### src/rtl/psum_addr_pkg.sv
// psum_addr_pkg
//   Shared definitions for the psum address generator:
//     state_e      - controller states (IDLE / RUN / DRAIN)
//     PIPE_STAGES  - number of address pipeline stages ahead of the FIFO
//     CALC_W       - working width of the linear-index helper
//     calc_lin     - channel * E + row, the first half of the address formula
package psum_addr_pkg;

    typedef enum logic [1:0] {
        IDLE  = 2'd0,
        RUN   = 2'd1,
        DRAIN = 2'd2
    } state_e;

    localparam int PIPE_STAGES = 2;
    localparam int CALC_W      = 32;

    function automatic logic [CALC_W-1:0] calc_lin(
        input logic [CALC_W-1:0] channel,
        input logic [CALC_W-1:0] row,
        input logic [CALC_W-1:0] e
    );
        return channel * e + row;
    endfunction

endpackage

### src/rtl/psum_addr_fifo.sv
// psum_addr_fifo
//   Small synchronous FIFO carrying {bank, addr} entries toward the GLB
//   write port. State advances on the falling clock edge.
//   Ports:
//     clk, reset        - clock (negedge active), async active-high reset
//     push_i, wdata_i   - write strobe and entry
//     pop_i             - remove head entry
//     rdata_o           - head entry (undefined content when empty)
//     count_o, empty_o  - occupancy and empty flag
module psum_addr_fifo #(
    parameter int DEPTH = 4,
    parameter int WIDTH = 19
) (
    input  logic                    clk,
    input  logic                    reset,
    input  logic                    push_i,
    input  logic                    pop_i,
    input  logic [WIDTH-1:0]        wdata_i,
    output logic [WIDTH-1:0]        rdata_o,
    output logic [$clog2(DEPTH):0]  count_o,
    output logic                    empty_o
);
    localparam int PTR_W = $clog2(DEPTH);

    logic [WIDTH-1:0] mem_q [DEPTH];
    logic [PTR_W-1:0] wr_ptr_q, wr_ptr_d;
    logic [PTR_W-1:0] rd_ptr_q, rd_ptr_d;
    logic [PTR_W:0]   count_q, count_d;
    logic             do_push, do_pop;

    assign do_push = push_i && (count_q != (PTR_W + 1)'(DEPTH));
    assign do_pop  = pop_i && (count_q != '0);

    always_comb begin
        wr_ptr_d = wr_ptr_q;
        rd_ptr_d = rd_ptr_q;
        count_d  = count_q;
        if (do_push) wr_ptr_d = wr_ptr_q + PTR_W'(1);
        if (do_pop)  rd_ptr_d = rd_ptr_q + PTR_W'(1);
        if (do_push && !do_pop)      count_d = count_q + (PTR_W + 1)'(1);
        else if (!do_push && do_pop) count_d = count_q - (PTR_W + 1)'(1);
    end

    always_ff @(negedge clk or posedge reset) begin
        if (reset) begin
            wr_ptr_q <= '0;
            rd_ptr_q <= '0;
            count_q  <= '0;
        end else begin
            wr_ptr_q <= wr_ptr_d;
            rd_ptr_q <= rd_ptr_d;
            count_q  <= count_d;
        end
    end

    always_ff @(negedge clk) begin
        if (do_push) mem_q[wr_ptr_q] <= wdata_i;
    end

    assign rdata_o = mem_q[rd_ptr_q];
    assign count_o = count_q;
    assign empty_o = (count_q == '0);

endmodule

### src/rtl/psum_addr_gen.sv
// psum_addr_gen
//   Turns (psum_index, channel, row, col) tuples from the psum index
//   generator into GLB psum addresses:
//       addr = base_addr + (channel*E + row)*F + col   (mod 2^ADDR_WIDTH)
//   Two pipeline stages feed a small FIFO toward the GLB write port; await
//   holds the generator when the FIFO plus in-flight stages could fill it.
//   The generator's done is forwarded as one drained-done pulse once every
//   queued address has been consumed. All state changes on the falling edge.
//   Ports:
//     clk, reset                 - clock (negedge active), async active-high reset
//     base_addr, E, F            - pass configuration, static during a pass
//     idx_valid + index fields   - incoming tuple (idx_valid = generator busy)
//     gen_done                   - generator done pulse
//     await                      - back-pressure to the generator
//     addr_valid/addr_ready      - FIFO head handshake; addr, bank = head entry
//     done                       - one-cycle drained-done pulse
//     busy                       - high in RUN or DRAIN
//   Optional build macro PSUM_ADDR_CHECK_EN adds err (sticky) / err_clr:
//     err sets when a captured tuple has row>=E, col>=F, or its address
//     overflows ADDR_WIDTH; the tuple is queued regardless.
module psum_addr_gen
    import psum_addr_pkg::*;
#(
    parameter int F_WIDTH    = 6,
    parameter int m_WIDTH    = 8,
    parameter int n_WIDTH    = 3,
    parameter int e_WIDTH    = 8,
    parameter int ADDR_WIDTH = 16,
    parameter int DEPTH      = 4
) (
    input  logic                  clk,
    input  logic                  reset,
    input  logic [ADDR_WIDTH-1:0] base_addr,
    input  logic [e_WIDTH-1:0]    E,
    input  logic [F_WIDTH-1:0]    F,
    input  logic                  idx_valid,
    input  logic [n_WIDTH-1:0]    psum_index,
    input  logic [m_WIDTH-1:0]    channel_index,
    input  logic [e_WIDTH-1:0]    row_index,
    input  logic [F_WIDTH-1:0]    col_index,
    input  logic                  gen_done,
`ifdef PSUM_ADDR_CHECK_EN
    input  logic                  err_clr,
    output logic                  err,
`endif
    output logic                  await,
    output logic                  addr_valid,
    input  logic                  addr_ready,
    output logic [ADDR_WIDTH-1:0] addr,
    output logic [n_WIDTH-1:0]    bank,
    output logic                  done,
    output logic                  busy
);
    localparam int ENT_W = n_WIDTH + ADDR_WIDTH;
    localparam int CNT_W = $clog2(DEPTH) + 1;
    localparam int OUT_W = $clog2(DEPTH + PIPE_STAGES + 1);

    logic                  capture;
    logic                  drained;
    logic                  pop;
    logic [CNT_W-1:0]      fifo_count;
    logic                  fifo_empty;
    logic [ENT_W-1:0]      fifo_head;

    logic                  v1_q, v2_q;
    logic [CALC_W-1:0]     lin1_d, lin1_q;
    logic [F_WIDTH-1:0]    col1_q;
    logic [n_WIDTH-1:0]    bank1_q;
    logic [ADDR_WIDTH-1:0] addr2_d, addr2_q;
    logic [n_WIDTH-1:0]    bank2_q;
    logic [ADDR_WIDTH-1:0] hold_addr_q;
    logic [n_WIDTH-1:0]    hold_bank_q;

    state_e                state_q;
    logic                  done_q, busy_q;

    // Conservative occupancy: a pop on this same edge is not credited.
    assign await   = (OUT_W'(fifo_count) + OUT_W'(v1_q) + OUT_W'(v2_q)) >= OUT_W'(DEPTH);
    assign capture = idx_valid && !await;
    assign drained = !v1_q && !v2_q && fifo_empty && !capture;

    // ---- stage 1: channel*E + row ----
    assign lin1_d = calc_lin(CALC_W'(channel_index), CALC_W'(row_index), CALC_W'(E));

    // ---- stage 2: lin1*F + col + base ----
`ifdef PSUM_ADDR_CHECK_EN
    localparam int WIDE_W = 2 * CALC_W;
    logic [WIDE_W-1:0] sum2_full;
    logic              ovf2;
    logic              range_bad;
    logic              err_q;

    assign sum2_full = WIDE_W'(lin1_q) * WIDE_W'(F) + WIDE_W'(col1_q) + WIDE_W'(base_addr);
    assign addr2_d   = ADDR_WIDTH'(sum2_full);
    assign ovf2      = (sum2_full >> ADDR_WIDTH) != '0;
    assign range_bad = (row_index >= E) || (col_index >= F);

    always_ff @(negedge clk or posedge reset) begin
        if (reset)                                         err_q <= 1'b0;
        else if ((capture && range_bad) || (v1_q && ovf2)) err_q <= 1'b1;
        else if (err_clr)                                  err_q <= 1'b0;
    end
    assign err = err_q;
`else
    assign addr2_d = ADDR_WIDTH'(lin1_q * CALC_W'(F) + CALC_W'(col1_q) + CALC_W'(base_addr));
`endif

    always_ff @(negedge clk or posedge reset) begin
        if (reset) begin
            v1_q <= 1'b0;
            v2_q <= 1'b0;
        end else begin
            v1_q <= capture;
            v2_q <= v1_q;
        end
    end

    always_ff @(negedge clk) begin
        if (capture) begin
            lin1_q  <= lin1_d;
            col1_q  <= col_index;
            bank1_q <= psum_index;
        end
        if (v1_q) begin
            addr2_q <= addr2_d;
            bank2_q <= bank1_q;
        end
    end

    // ---- stage 3: FIFO toward the GLB write port ----
    assign addr_valid = !fifo_empty;
    assign pop        = addr_valid && addr_ready;

    psum_addr_fifo #(
        .DEPTH (DEPTH),
        .WIDTH (ENT_W)
    ) u_fifo (
        .clk     (clk),
        .reset   (reset),
        .push_i  (v2_q),
        .pop_i   (pop),
        .wdata_i ({bank2_q, addr2_q}),
        .rdata_o (fifo_head),
        .count_o (fifo_count),
        .empty_o (fifo_empty)
    );

    // The last consumed head is kept so addr/bank stay put while empty.
    always_ff @(negedge clk or posedge reset) begin
        if (reset) begin
            hold_addr_q <= '0;
            hold_bank_q <= '0;
        end else if (pop) begin
            hold_addr_q <= fifo_head[ADDR_WIDTH-1:0];
            hold_bank_q <= fifo_head[ENT_W-1:ADDR_WIDTH];
        end
    end

    assign addr = fifo_empty ? hold_addr_q : fifo_head[ADDR_WIDTH-1:0];
    assign bank = fifo_empty ? hold_bank_q : fifo_head[ENT_W-1:ADDR_WIDTH];

    // Controller. A capture on the drain-check edge keeps DRAIN alive so
    // that tuple is flushed before done is issued.
    always_ff @(negedge clk or posedge reset) begin
        if (reset) begin
            state_q <= IDLE;
            done_q  <= 1'b0;
            busy_q  <= 1'b0;
        end else begin
            done_q <= 1'b0;
            case (state_q)
                IDLE: begin
                    if (capture) begin
                        state_q <= gen_done ? DRAIN : RUN;
                        busy_q  <= 1'b1;
                    end else if (gen_done) begin
                        done_q <= 1'b1;
                    end
                end
                RUN: begin
                    if (gen_done) state_q <= DRAIN;
                end
                DRAIN: begin
                    if (drained) begin
                        state_q <= IDLE;
                        done_q  <= 1'b1;
                        busy_q  <= 1'b0;
                    end
                end
                default: begin
                    state_q <= IDLE;
                    busy_q  <= 1'b0;
                end
            endcase
        end
    end

    assign done = done_q;
    assign busy = busy_q;

endmodule

### config.mk
export PLATFORM = ihp-sg13g2
export DESIGN_NAME = psum_addr_gen
export DESIGN_NICKNAME = d
export VERILOG_FILES = /design/src/rtl/psum_addr_pkg.sv /design/src/rtl/psum_addr_fifo.sv /design/src/rtl/psum_addr_gen.sv
export SDC_FILE = /design/constraint.sdc
export NUM_CORES = 1
export LEC_CHECK = 0
export ABC_CLOCK_PERIOD_IN_PS = 5580
export BUFFER_PORTS_ARGS = -buffer_cell sg13g2_buf_2
export CORE_MARGIN = 20
export CORE_UTILIZATION = 65
export CTS_CLUSTER_DIAMETER = 120
export DETAILED_ROUTE_END_ITERATION = 6
export HOLD_SLACK_MARGIN = 0.02
export MAX_ROUTING_LAYER = Metal4
export PLACE_DENSITY = 0.85
export SYNTH_ARGS = -nofsm -noshare
export SYNTH_HDL_FRONTEND = slang
export SYNTH_HIERARCHICAL = 1
export SYNTH_SLANG_ARGS = --single-unit
### constraint.sdc
create_clock -name clk -period 5.58 [get_ports clk]
set_clock_uncertainty 0.05 [all_clocks]
set_input_delay 0.558 -clock clk [delete_from_list [all_inputs] [get_ports clk]]
set_output_delay 0.558 -clock clk [all_outputs]
set_load 0.1 [all_outputs]
* Word level (Yosys, flattened, before mapping)
Memories as Yosys holds them, arrays and structs flattened.
Index checks and enable logic that the tools add are counted.
** Storage, ports and cells
- Memories :: 1
- RAM bits :: 76
- Register bits after elaboration :: 92
- Bits of input ports :: 60
- Word-level logic and storage cells :: 75
** Operators by class
- Mux-type cells :: 18
- Reductions and logical operators :: 22
- Bitwise operators :: 1
- Eq/ne operators :: 6
- Add/sub/neg operators :: 9
- Order comparisons :: 1
- Multiply operators :: 2
** Memory list
- u_fifo.mem_q :: depth 4, width 19, rd ports 1, clocked after Yosys merged registers in 0, write ports 1, line psum_addr_fifo.sv:25 : logic [WIDTH-1:0] mem_q [DEPTH];
** Operator list (number)
- 32-bit by 6-bit multiplier with 16-bit output :: 1
- 16-bit by 8-bit adder with 17-bit output :: 1
- 16-bit adder :: 1
- 16-bit by 6-bit adder with 16-bit output :: 1
- 8-bit by 8-bit multiplier with 16-bit output :: 1
- 16-bit 2-to-1 mux :: 1
- 1-bit logical AND :: 9
- 3-bit 2-to-1 mux :: 3
- 2-bit 2-to-1 mux :: 4
- 1-bit zero test :: 7
- 1-bit 2-to-1 mux :: 7
- 3-bit by 1-bit adder with 3-bit output :: 2
- 2-bit != test, second input constant :: 3
- 2-bit case mux with 3 select lines :: 1
- 3-bit AND reduction :: 2
- 2-bit by 1-bit adder with 2-bit output, second input constant :: 2
- 3-bit by 1-bit adder with 3-bit output, second input constant :: 1
- 3-bit >= comparator, second input constant :: 1
- 3-bit zero test :: 1
- 3-bit != test, second input constant :: 1
- 1-bit case mux with 3 select lines :: 1
- 3-bit nonzero test :: 1
- 3-bit by 1-bit subtractor with 3-bit output, second input constant :: 1
- 2-bit by 1-bit == test with 1-bit output, second input constant :: 1
- other kinds (5) :: 5

* Depth between registers and ports, before layout
Gate-level depths: netlist of the first run.
- Depth in word-level cells :: 9
- Depth in mapped cells :: 22
- Mapped depth without buffers :: 16

* By module
Netlist of the first run, hierarchy kept.
** Modules (own cells, without submodules)
- psum_addr_gen :: times used 1, seq. area each 3380.2 um2, area each 17953.8 um2, cells an instance 1467
- psum_addr_fifo :: times used 1, seq. area each 4066.1 um2, area each 6990.9 um2, cells an instance 233

==> results.sh, run 1 <==
export IMPL_status="finished with violations"
export IMPL_violations="max-fanout violations, negative setup slack"
export IMPL_ys_ff_latch=152
export IMPL_synthSimpleGateAreaFrac=0.1989
export IMPL_cts_max_path_buffers=3
export IMPL_yosysTopAreaCell="dfrbpq_1"
export IMPL_n_tap_cell=0
export IMPL_maxSlewViolCount=0
export IMPL_metal4_length_um=14700
export IMPL_clock_sinks=152
export IMPL_finalSetupViolCount=8
export IMPL_grt_ovfl_total=0
export IMPL_metal2_usage=0.4216
export IMPL_syn_inst=1700
export IMPL_rsz0062_at_grt="yes"
export IMPL_syn_area_sq_um=24950
export IMPL_drt_wl_total_um=75120
export IMPL_initial_utilization=0.6624
export IMPL_yosys_warnings=4
export IMPL_numCtsBuffers=49
export IMPL_h_tree_depth=5
export IMPL_maxCapViolations=0
export IMPL_grtUsagemetal3=0.1765
export IMPL_grt_max_degree=17
export IMPL_rows=51
export IMPL_fp_dieH_um=235.9
export IMPL_gp_congestion=0.6262
export IMPL_synthMuxAreaShare=0.1381
export IMPL_dr_pass1_iters=7
export IMPL_wl_metal2_um=35170
export IMPL_rrSetupSlack_ps=1810
export IMPL_area_growth_syn_to_layout_pct=26.19
export IMPL_required_ps=3000
export IMPL_coreArea_sq_um=37660
export IMPL_dpl_cell_count=2219
export IMPL_clkTransAtPathRegs_ps=40
export IMPL_port_buffers=82
export IMPL_final_cell_area_sq_um=31480
export IMPL_final_net_count=2525
export IMPL_final_cell_count_no_fill=2471
export IMPL_synth_ff_type="dfrbpq_1"
export IMPL_drive_gt1_frac=0.09996
export IMPL_remaining_drc_errors=0
export IMPL_routedWlPerCell_um=30.40
export IMPL_track_usage=0.2113
export IMPL_critPathKind="in -> reg"
export IMPL_synth_cell_types=39
export IMPL_finalHoldViolCount=0
export IMPL_fin_util=0.8359
export IMPL_num_antenna_cells=0
export IMPL_cts_root_buf="buf_8"
export IMPL_setup_tns_ps=-3742
export IMPL_yosysSeqAreaShare=0.2985
export IMPL_yosysMostFrequentCell="nand2_1"
export IMPL_drv_fanout=1
export IMPL_vias_per_cell=6.719
export IMPL_ant_nets=0
export IMPL_cp_end_kind="flop"
export IMPL_io_pins=83
export IMPL_antenna_found_initial=0
export IMPL_worstSkewPairLatency_ps=440
export IMPL_hpwl_um=40970
export IMPL_hold_buffers=0
export IMPL_synth_compound_area_frac=0.1226
export IMPL_grt_pass1_vias=14610
export IMPL_synthTopCellsByArea="dfrbpq_1 (30%), xnor2_1 (12%), mux2_1 (10%), nand2_1 (7.4%), o21ai_1 (5.8%)"
export IMPL_grt_pass1_wl_um=99580
export IMPL_route_metal3_wl_um=25250
export IMPL_critPathLaunchType="primary input"
export IMPL_layout_setup_ws_ps=-818.4
export IMPL_synth_comb_area_leader="simple AND/OR/NAND/NOR gates"
export IMPL_die_width_um=235.9
export IMPL_min_path_type="reg -> reg"
export IMPL_crit_fanout=7
export IMPL_die_area_sq_um=55650
export IMPL_synth_xor_area_frac=0.1589
export IMPL_arrival_ps=3820
export IMPL_synth_common_cells="nand2_1 (253), xnor2_1 (213), o21ai_1 (159)"
export IMPL_syn_avg_cell_area_sq_um=14.67
export IMPL_grt_util_metal4=0.04556
export IMPL_cts_tree="done"
export IMPL_grt_busiest_layer="Metal2"
export IMPL_synth_top_area_share=0.2985
export IMPL_worst_pin_slew_ps=486.7
export IMPL_routed_via_count=16600
export IMPL_drt_first_iter_violations=2061
export IMPL_place_area_sq_um=28430
export IMPL_max_slew_margin=0.8059
-- through the flow --
step           setup WS (ps)  hold slack [ps]
4_1_cts                8.066            234.2
2_1_floorplan         -113.2            141.1
6_report              -818.4            238.1
3_3_place_gp          -188.1            223.0
5_1_grt               -749.2            246.5
3_5_place_dp          -380.3            226.9
-- flip-flops by register name, indices dropped and copies added (netlist names), 3 cells and up --
| name | flops |
|---|---|
| hold_addr_q | 16 |
| addr2_q | 16 |
| col1_q | 6 |
| bank1_q | 3 |
| u_fifo/count_o | 3 |
| lin1_q | 16 |
| u_fifo/mem_q | 76 |
| hold_bank_q | 3 |
| bank2_q | 3 |
-- cell type report --
class,count,area (sq um)
Clock inverter,160,870.9
Tie cell,120,870.9
Clock buffer,49,1504
Inverter,45,244.9
Sequential cell,152,7446
Multi-Input combinational cell,1340,15590
Timing Repair Buffer,605,4948
Fill cell,1238,6182
-- critical path: stages --
cell,delay (ps)
buf_2,120
nand2_1,160
xor2_1,240
buf_2,150
buf_1,150
nand2_2,140
nand2_1,70
mux2_1,170
nand4_1,260
xnor2_1,280
nor2_2,90
o21ai_1,130
buf_1,120
o21ai_1,150
o21ai_1,190
nand2_1,230
xnor2_1,330
mux2_1,250
-- logic make-up (layout without fill, tap and decap cells) --
| family | Yosys count | after routing |
|---|---|---|
| simple gates | 592 | 592 |
| compound gates | 307 | 307 |
| xor+xnor | 273 | 273 |
| buf+inv | 206 | 859 |
| mux | 168 | 168 |
| flops | 152 | 152 |
| other cells | 2 | 120 |
-- repair_timing --
item / in CTS / in global routing
pin swaps: 21 / 88
gates cloned: 0 / 0
endpoints found under the setup margin: 5 / 13
setup buffers: 13 / 37
resized for setup: 7 / 59
-- metal layers --
layer   part of all wire  up-vias
Metal3              0.34     1771
Metal5                 0        -
Metal2              0.47     7550
Metal4              0.20        0
Metal1                 -     7282
-- cells in the final DEF (no fill, tap or decap), types with 5 or more instances in the layout --
| master | Yosys | layout |
|---|---|---|
| nand3b_1 | 13 | 13 |
| buf_1 | 87 | 466 |
| nor2b_1 | 18 | 15 |
| or2_1 | 41 | 41 |
| buf_8 | 16 | 50 |
| nand2_2 | 7 | 28 |
| xnor2_1 | 213 | 213 |
| a22oi_1 | 40 | 40 |
| a221oi_1 | 16 | 16 |
| mux2_2 | 9 | 9 |
| inv_1 | 47 | 205 |
| and3_1 | 7 | 7 |
| nor2b_2 | 2 | 5 |
| buf_2 | 38 | 117 |
| xor2_1 | 60 | 60 |
| nand3_1 | 29 | 29 |
| o21ai_1 | 159 | 159 |
| nor3_1 | 23 | 21 |
| nand2_1 | 253 | 232 |
| mux4_1 | 19 | 19 |
| dfrbpq_1 | 152 | 152 |
| tiehi | 2 | 120 |
| a21oi_2 | 2 | 6 |
| buf_16 | 6 | 17 |
| a21o_1 | 29 | 29 |
| nor2_1 | 82 | 80 |
| nand2b_1 | 30 | 30 |
| nand4_1 | 25 | 25 |
| a21oi_1 | 61 | 57 |
| mux2_1 | 140 | 140 |
| and2_1 | 46 | 45 |
-- path summary, 6_finish.rpt --
kind / from / to / cells past startpoint
min in group asynchronous: reset / hold_addr_q[10] / 2
setup / recovery: F[4] / addr2_q[9] / 18
hold reg to reg: lin1_q[1] / lin1_q[1] / 2
setup reg to reg: lin1_q[0] / addr2_q[9] / 18
hold / removal: lin1_q[1] / lin1_q[1] / 2
max in group asynchronous: reset / state_q[1] / 4
Power of run 1 is left out: the tool's default activity adds up to more than one toggle a clock period on the data nets, which glitch-free logic cannot reach.
==> run 2, diff against run 1 <==
==> constraint.sdc (replaced) <==
create_clock -name clk -period 5.58 [get_ports clk]
set_clock_uncertainty 0.05 [all_clocks]
set_input_delay 0.558 -clock clk [delete_from_list [all_inputs] [get_ports clk]]
set_output_delay 0.558 -clock clk [all_outputs]
set_load 0.02 [all_outputs]
==> run 2 against run 1 <==
The run still ends with max-fanout violations, negative setup slack unresolved. Clock-buffer cell count unchanged. Cell area about the same. Non-clock buffer count up 5. Critical endpoint is now addr2_q[14]. Final cell count up 0.20%. Routed wire length down 4.7%. Global-route usage about the same. Critical path depth up 2.
==> results.sh, run 2 (synthesized netlist as in run 1, its figures left out) <==
export IMPL_wl_metal2_um=34360
export IMPL_metal4_length_um=13310
export IMPL_grt_pass1_vias=14570
export IMPL_dp_worst_setup_slack_ps=-313.4
export IMPL_dr_pass1_iters=5
export IMPL_die_area_sq_um=55650
export IMPL_max_slew_margin=0.7471
export IMPL_gp_congestion=0.6264
export IMPL_n_tap_cell=0
export IMPL_h_tree_depth=5
export IMPL_top_register="u_fifo/mem_q"
export IMPL_finalSetupViolCount=6
export IMPL_arrival_ps=3240
export IMPL_critPathLaunchType="primary input"
export IMPL_fill_cells=1207
export IMPL_dpl_cell_count=2219
export IMPL_grt_max_degree=17
export IMPL_numCtsBuffers=49
export IMPL_min_path_type="reg -> reg"
export IMPL_cts_tree="done"
export IMPL_final_common_cell="buf_1"
export IMPL_antenna_found_initial=0
export IMPL_drv_fanout=1
export IMPL_worst_pin_slew_ps=634.0
export IMPL_vias_per_cell=6.589
export IMPL_required_ps=3010
export IMPL_coreArea_sq_um=37660
export IMPL_grt_ovfl_total=0
export IMPL_num_antenna_cells=0
export IMPL_io_pins=83
export IMPL_initial_utilization=0.6624
export IMPL_remaining_drc_errors=0
export IMPL_crit_fanout=5
export IMPL_worstSkewPairLatency_ps=430
export IMPL_final_cell_mix="buf_1 (474), nand2_1 (239), xnor2_1 (213), inv_1 (205), o21ai_1 (159)"
export IMPL_routed_via_count=16310
export IMPL_drive_gt1_frac=0.09330
export IMPL_clkTransAtPathRegs_ps=30
export IMPL_die_width_um=235.9
export IMPL_routed_top_layer="Metal4"
export IMPL_ff2ff_path_depth=20
export IMPL_layout_setup_ws_ps=-231.1
export IMPL_route_metal3_wl_um=23900
export IMPL_drt_wl_total_um=71570
export IMPL_status="finished with violations"
export IMPL_maxSlewViolCount=0
export IMPL_clock_sinks=152
export IMPL_fp_dieH_um=235.9
export IMPL_hpwl_um=40300
export IMPL_cts_root_buf="buf_8"
export IMPL_violations="max-fanout violations, negative setup slack"
export IMPL_grt_pass1_wl_um=100200
export IMPL_routedWlPerCell_um=28.90
export IMPL_rsz0062_at_grt="yes"
export IMPL_final_net_count=2530
export IMPL_area_growth_syn_to_layout_pct=26.14
export IMPL_whs_path_depth=2
export IMPL_critPathKind="in -> reg"
export IMPL_final_cell_count_no_fill=2476
export IMPL_cts_max_path_buffers=3
export IMPL_track_usage=0.2118
export IMPL_port_buffers=82
export IMPL_largest_reg_flops=76
export IMPL_finalHoldViolCount=0
export IMPL_hold_buffers=0
export IMPL_rows=51
export IMPL_maxCapViolations=0
export IMPL_drt_first_iter_violations=1793
export IMPL_cp_end_kind="flop"
export IMPL_ant_nets=0
[run 2: changes by cell type in the layout (fill, tap and decap cells not counted), moves of 2 or more]
| cell | before | now |
|---|---|---|
| buf_1 | 466 | 474 |
| nand2_1 | 232 | 239 |
| nor3_1 | 21 | 23 |
| nand2_2 | 28 | 21 |
| a21oi_2 | 6 | 3 |
| nor3_2 | 3 | 1 |
| nor2b_1 | 15 | 17 |
| buf_8 | 50 | 47 |
| a21oi_1 | 57 | 60 |
| buf_16 | 17 | 19 |
| nor2b_2 | 5 | 3 |
[run 2: cell type report]
cell class | count | area (sq um) | share of cell area
Clock buffer | 49 | 1504 | 0.04780
Clock inverter | 160 | 870.9 | 0.02768
Multi-Input combinational cell | 1340 | 15530 | 0.4935
Inverter | 45 | 244.9 | 0.007784
Tie cell | 120 | 870.9 | 0.02768
Timing Repair Buffer | 610 | 5002 | 0.1590
Sequential cell | 152 | 7446 | 0.2366
[run 2: path summary, 6_finish.rpt]
kind | from | endpoint | slack (ps)
setup / recovery | F[2] | addr2_q[14] | -230
hold / removal | lin1_q[6] | lin1_q[6] | 240
setup reg to reg | lin1_q[2] | addr2_q[14] | 2370
hold reg to reg | lin1_q[6] | lin1_q[6] | 240
max in group asynchronous | reset | hold_addr_q[3] | 1650
min in group asynchronous | reset | hold_addr_q[10] | 3170
[run 2: repair_timing]
item | CTS | global route
setup endpoints to repair | 5 | 11
pin swaps | 21 | 53
resized for setup | 7 | 37
hold endpoints to repair | 0 | 0
setup buffers | 18 | 33
[run 2: critical path, stage by stage]
cell and delay, ps:
buf_4 100, nand2_2 80, o21ai_1 180, xnor2_1 210
nand3_1 160, and3_1 150, buf_1 80, nor4_1 230
a221oi_1 110, buf_2 130, a221oi_1 140, or2_1 140
o21ai_1 100, a22oi_1 110, buf_4 130, a21o_1 100
nand3_1 130, nand2b_2 150, o21ai_1 140, a22oi_1 120
[run 2: stage by stage]
| stage | instance area (sq um) | TNS (ps) | hold slack (ps) | utilization |
|---|---|---|---|---|
| after global routing | 31470 | -1306 | 265.3 | 0.8355 |
| final | 31470 | -1016 | 241.1 | 0.8355 |
| after detailed placement | 28430 | -2361 | 234.4 | 0.7549 |
| after CTS | 30990 | 0 | 241.8 | 0.8228 |
| after global placement | 28430 | -1082 | 222.9 | 0.7549 |
| after floorplan | 25840 | -336.6 | 141.1 | - |
[run 2: per-layer routing]
metal,track usage,vias to the layer above
Metal2,0.4229,7371
Metal1,-,7298
Metal5,-,-
Metal4,0.03948,0
Metal3,0.1814,1645
Power of run 2 is left out for the same reason.
==> run 3, diff against run 2 <==
--- a/config.mk
+++ b/config.mk
@@ -6,14 +6,13 @@
 export NUM_CORES = 1
 export LEC_CHECK = 0
 export ABC_CLOCK_PERIOD_IN_PS = 5580
-export BUFFER_PORTS_ARGS = -buffer_cell sg13g2_buf_2
+export BUFFER_PORTS_ARGS = -buffer_cell sg13g2_buf_4
 export CORE_MARGIN = 20
 export CORE_UTILIZATION = 65
 export CTS_CLUSTER_DIAMETER = 120
 export DETAILED_ROUTE_END_ITERATION = 6
 export HOLD_SLACK_MARGIN = 0.02
-export MAX_ROUTING_LAYER = Metal4
-export PLACE_DENSITY = 0.85
+export PLACE_DENSITY = 0.82
 export SYNTH_ARGS = -nofsm -noshare
 export SYNTH_HDL_FRONTEND = slang
 export SYNTH_HIERARCHICAL = 1
==> run 3 against run 2 <==
The run still ends with max-fanout violations, negative setup slack unresolved. Worst hold slack got worse by 4.8 ps. Cell area grew 0.40%. Critical path depth increased by 2. Worst setup slack improved by 110 ps. Clock-buffer cell count is the same. Final cell count decreased by 2.1%. Non-clock buffer count fell by 53. Flip-flop and latch count stayed put. Utilization is 0.34 points higher. Die area unchanged. Critical endpoint is now addr2_q[12].
==> results.sh, run 3 (synthesized netlist as in run 1, its figures left out) <==
export IMPL_io_pins=83
export IMPL_vias_per_cell=6.444
export IMPL_grt_max_degree=17
export IMPL_die_width_um=235.9
export IMPL_violations="max-fanout violations, negative setup slack"
export IMPL_maxSlewViolCount=0
export IMPL_path_delay_family="compound AO/OA/AOI/OAI gates"
export IMPL_rows=51
export IMPL_n_tap_cell=0
export IMPL_grt_ovfl_total=0
export IMPL_drt_first_iter_violations=1507
export IMPL_dpl_cell_count=2180
export IMPL_largest_reg_flops=76
export IMPL_cpMaxStageDelayCell="a221oi_1"
export IMPL_crit_fanout=8
export IMPL_ant_nets=0
export IMPL_initial_utilization=0.6624
export IMPL_metal4_length_um=9568
export IMPL_drive_gt1_frac=0.09905
export IMPL_min_path_type="reg -> reg"
export IMPL_h_tree_depth=5
export IMPL_worst_pin_slew_ps=510.1
export IMPL_remaining_drc_errors=0
export IMPL_layout_setup_ws_ps=-117.7
export IMPL_max_slew_margin=0.7966
export IMPL_required_ps=3020
export IMPL_routed_via_count=15620
export IMPL_numCtsBuffers=49
export IMPL_die_area_sq_um=55650
export IMPL_grt_pass1_wl_um=93970
export IMPL_antenna_found_initial=0
export IMPL_port_buffers=82
export IMPL_maxCapViolations=0
export IMPL_path_cells="buf_16 -> buf_1 -> nand4_1 -> o21ai_1 -> buf_2 -> xnor2_1 -> o21ai_1 -> buf_1 -> nand4_1 -> nand4_1 -> xnor2_1 -> a221oi_1 -> or2_1 -> o21ai_1 -> a22oi_1 -> buf_4 -> buf_1 -> nand2_1 -> a21oi_1 -> a21oi_2 -> xnor2_1 -> mux2_1"
export IMPL_drt_wl_total_um=66400
export IMPL_num_antenna_cells=0
export IMPL_track_usage=0.1439
export IMPL_finalSetupViolCount=5
export IMPL_status="finished with violations"
export IMPL_cts_max_path_buffers=3
export IMPL_final_net_count=2477
export IMPL_route_metal3_wl_um=22460
export IMPL_area_growth_syn_to_layout_pct=26.65
export IMPL_fin_util=0.8389
export IMPL_gp_congestion=0.5071
export IMPL_wl_metal2_um=34320
export IMPL_final_cell_count_no_fill=2423
export IMPL_clock_sinks=152
export IMPL_top_register="u_fifo/mem_q"
export IMPL_coreArea_sq_um=37660
export IMPL_critPathLaunchType="primary input"
export IMPL_final_cell_mix="buf_1 (419), nand2_1 (236), xnor2_1 (213), inv_1 (204), o21ai_1 (159)"
export IMPL_worstSkewPairLatency_ps=450
export IMPL_routed_top_layer="Metal5"
export IMPL_hpwl_um=37910
export IMPL_grt_pass1_vias=13790
export IMPL_clkTransAtPathRegs_ps=40
export IMPL_drv_fanout=1
export IMPL_routedWlPerCell_um=27.40
export IMPL_final_common_cell="buf_1"
export IMPL_fp_dieH_um=235.9
export IMPL_arrival_ps=3140
export IMPL_finalHoldViolCount=0
export IMPL_critPathKind="in -> reg"
export IMPL_cp_slowest_stage_delay_ps=220
export IMPL_cp_end_kind="flop"
export IMPL_cts_root_buf="buf_8"
export IMPL_cts_tree="done"
export IMPL_crit_buf_inv=6
export IMPL_dr_pass1_iters=5
-- run 3: changes by cell type in the layout (fill, tap and decap cells not counted), sizes merged --
cell	delta
buf	-53
-- run 3: per-layer routing --
layer,global-route usage,vias to the layer above
Metal1,-,7174
Metal2,0.4105,7187
Metal3,0.1716,1228
Metal4,0.02290,26
Metal5,0,-
-- run 3: timing repair --
action	CTS	global route
gates resized for setup	3	50
hold buffers	0	0
setup buffers	1	36
gates cloned	0	0
setup endpoints to repair	4	8
pin swaps	3	74
-- run 3: worst paths after layout --
kind / from / to / slack (ps) / cells after the start
max: F[0] / addr2_q[12] / -120 / 22
min: lin1_q[6] / lin1_q[6] / 240 / 2
max reg2reg: lin1_q[2] / addr2_q[12] / 2410 / 20
min reg2reg: lin1_q[6] / lin1_q[6] / 240 / 2
max in group asynchronous: reset / hold_addr_q[3] / 1770 / 4
min in group asynchronous: reset / hold_addr_q[10] / 3190 / 2
-- run 3: layout make-up --
| type | count | area, sq um |
|---|---|---|
| Clock buffer | 49 | 1504 |
| Clock inverter | 160 | 870.9 |
| Fill cell | 1296 | 6067 |
| Inverter | 45 | 246.8 |
| Multi-Input combinational cell | 1340 | 15560 |
| Sequential cell | 152 | 7446 |
| Tie cell | 120 | 870.9 |
| Timing Repair Buffer | 557 | 5098 |
-- run 3: stage by stage --
step                cell area [sq um]  hold WS [ps]  TNS (ps)  setup slack [ps]
finish                          31590         236.3    -532.1            -117.7
global route                    31590         254.8     -1304            -229.3
CTS                             31030         235.0         0            0.3613
detailed placement              28650         214.7     -2599            -350.9
global placement                28650         215.3     -1226            -169.1
floorplan                       25840         141.1    -336.6            -113.2
-- run 3: tightest hold or removal path: stages (launching register included) --
cell and delay (ps):
dfrbpq_1 170, nand2_1 40, o21ai_1 40
Power of run 3 is left out for the same reason.
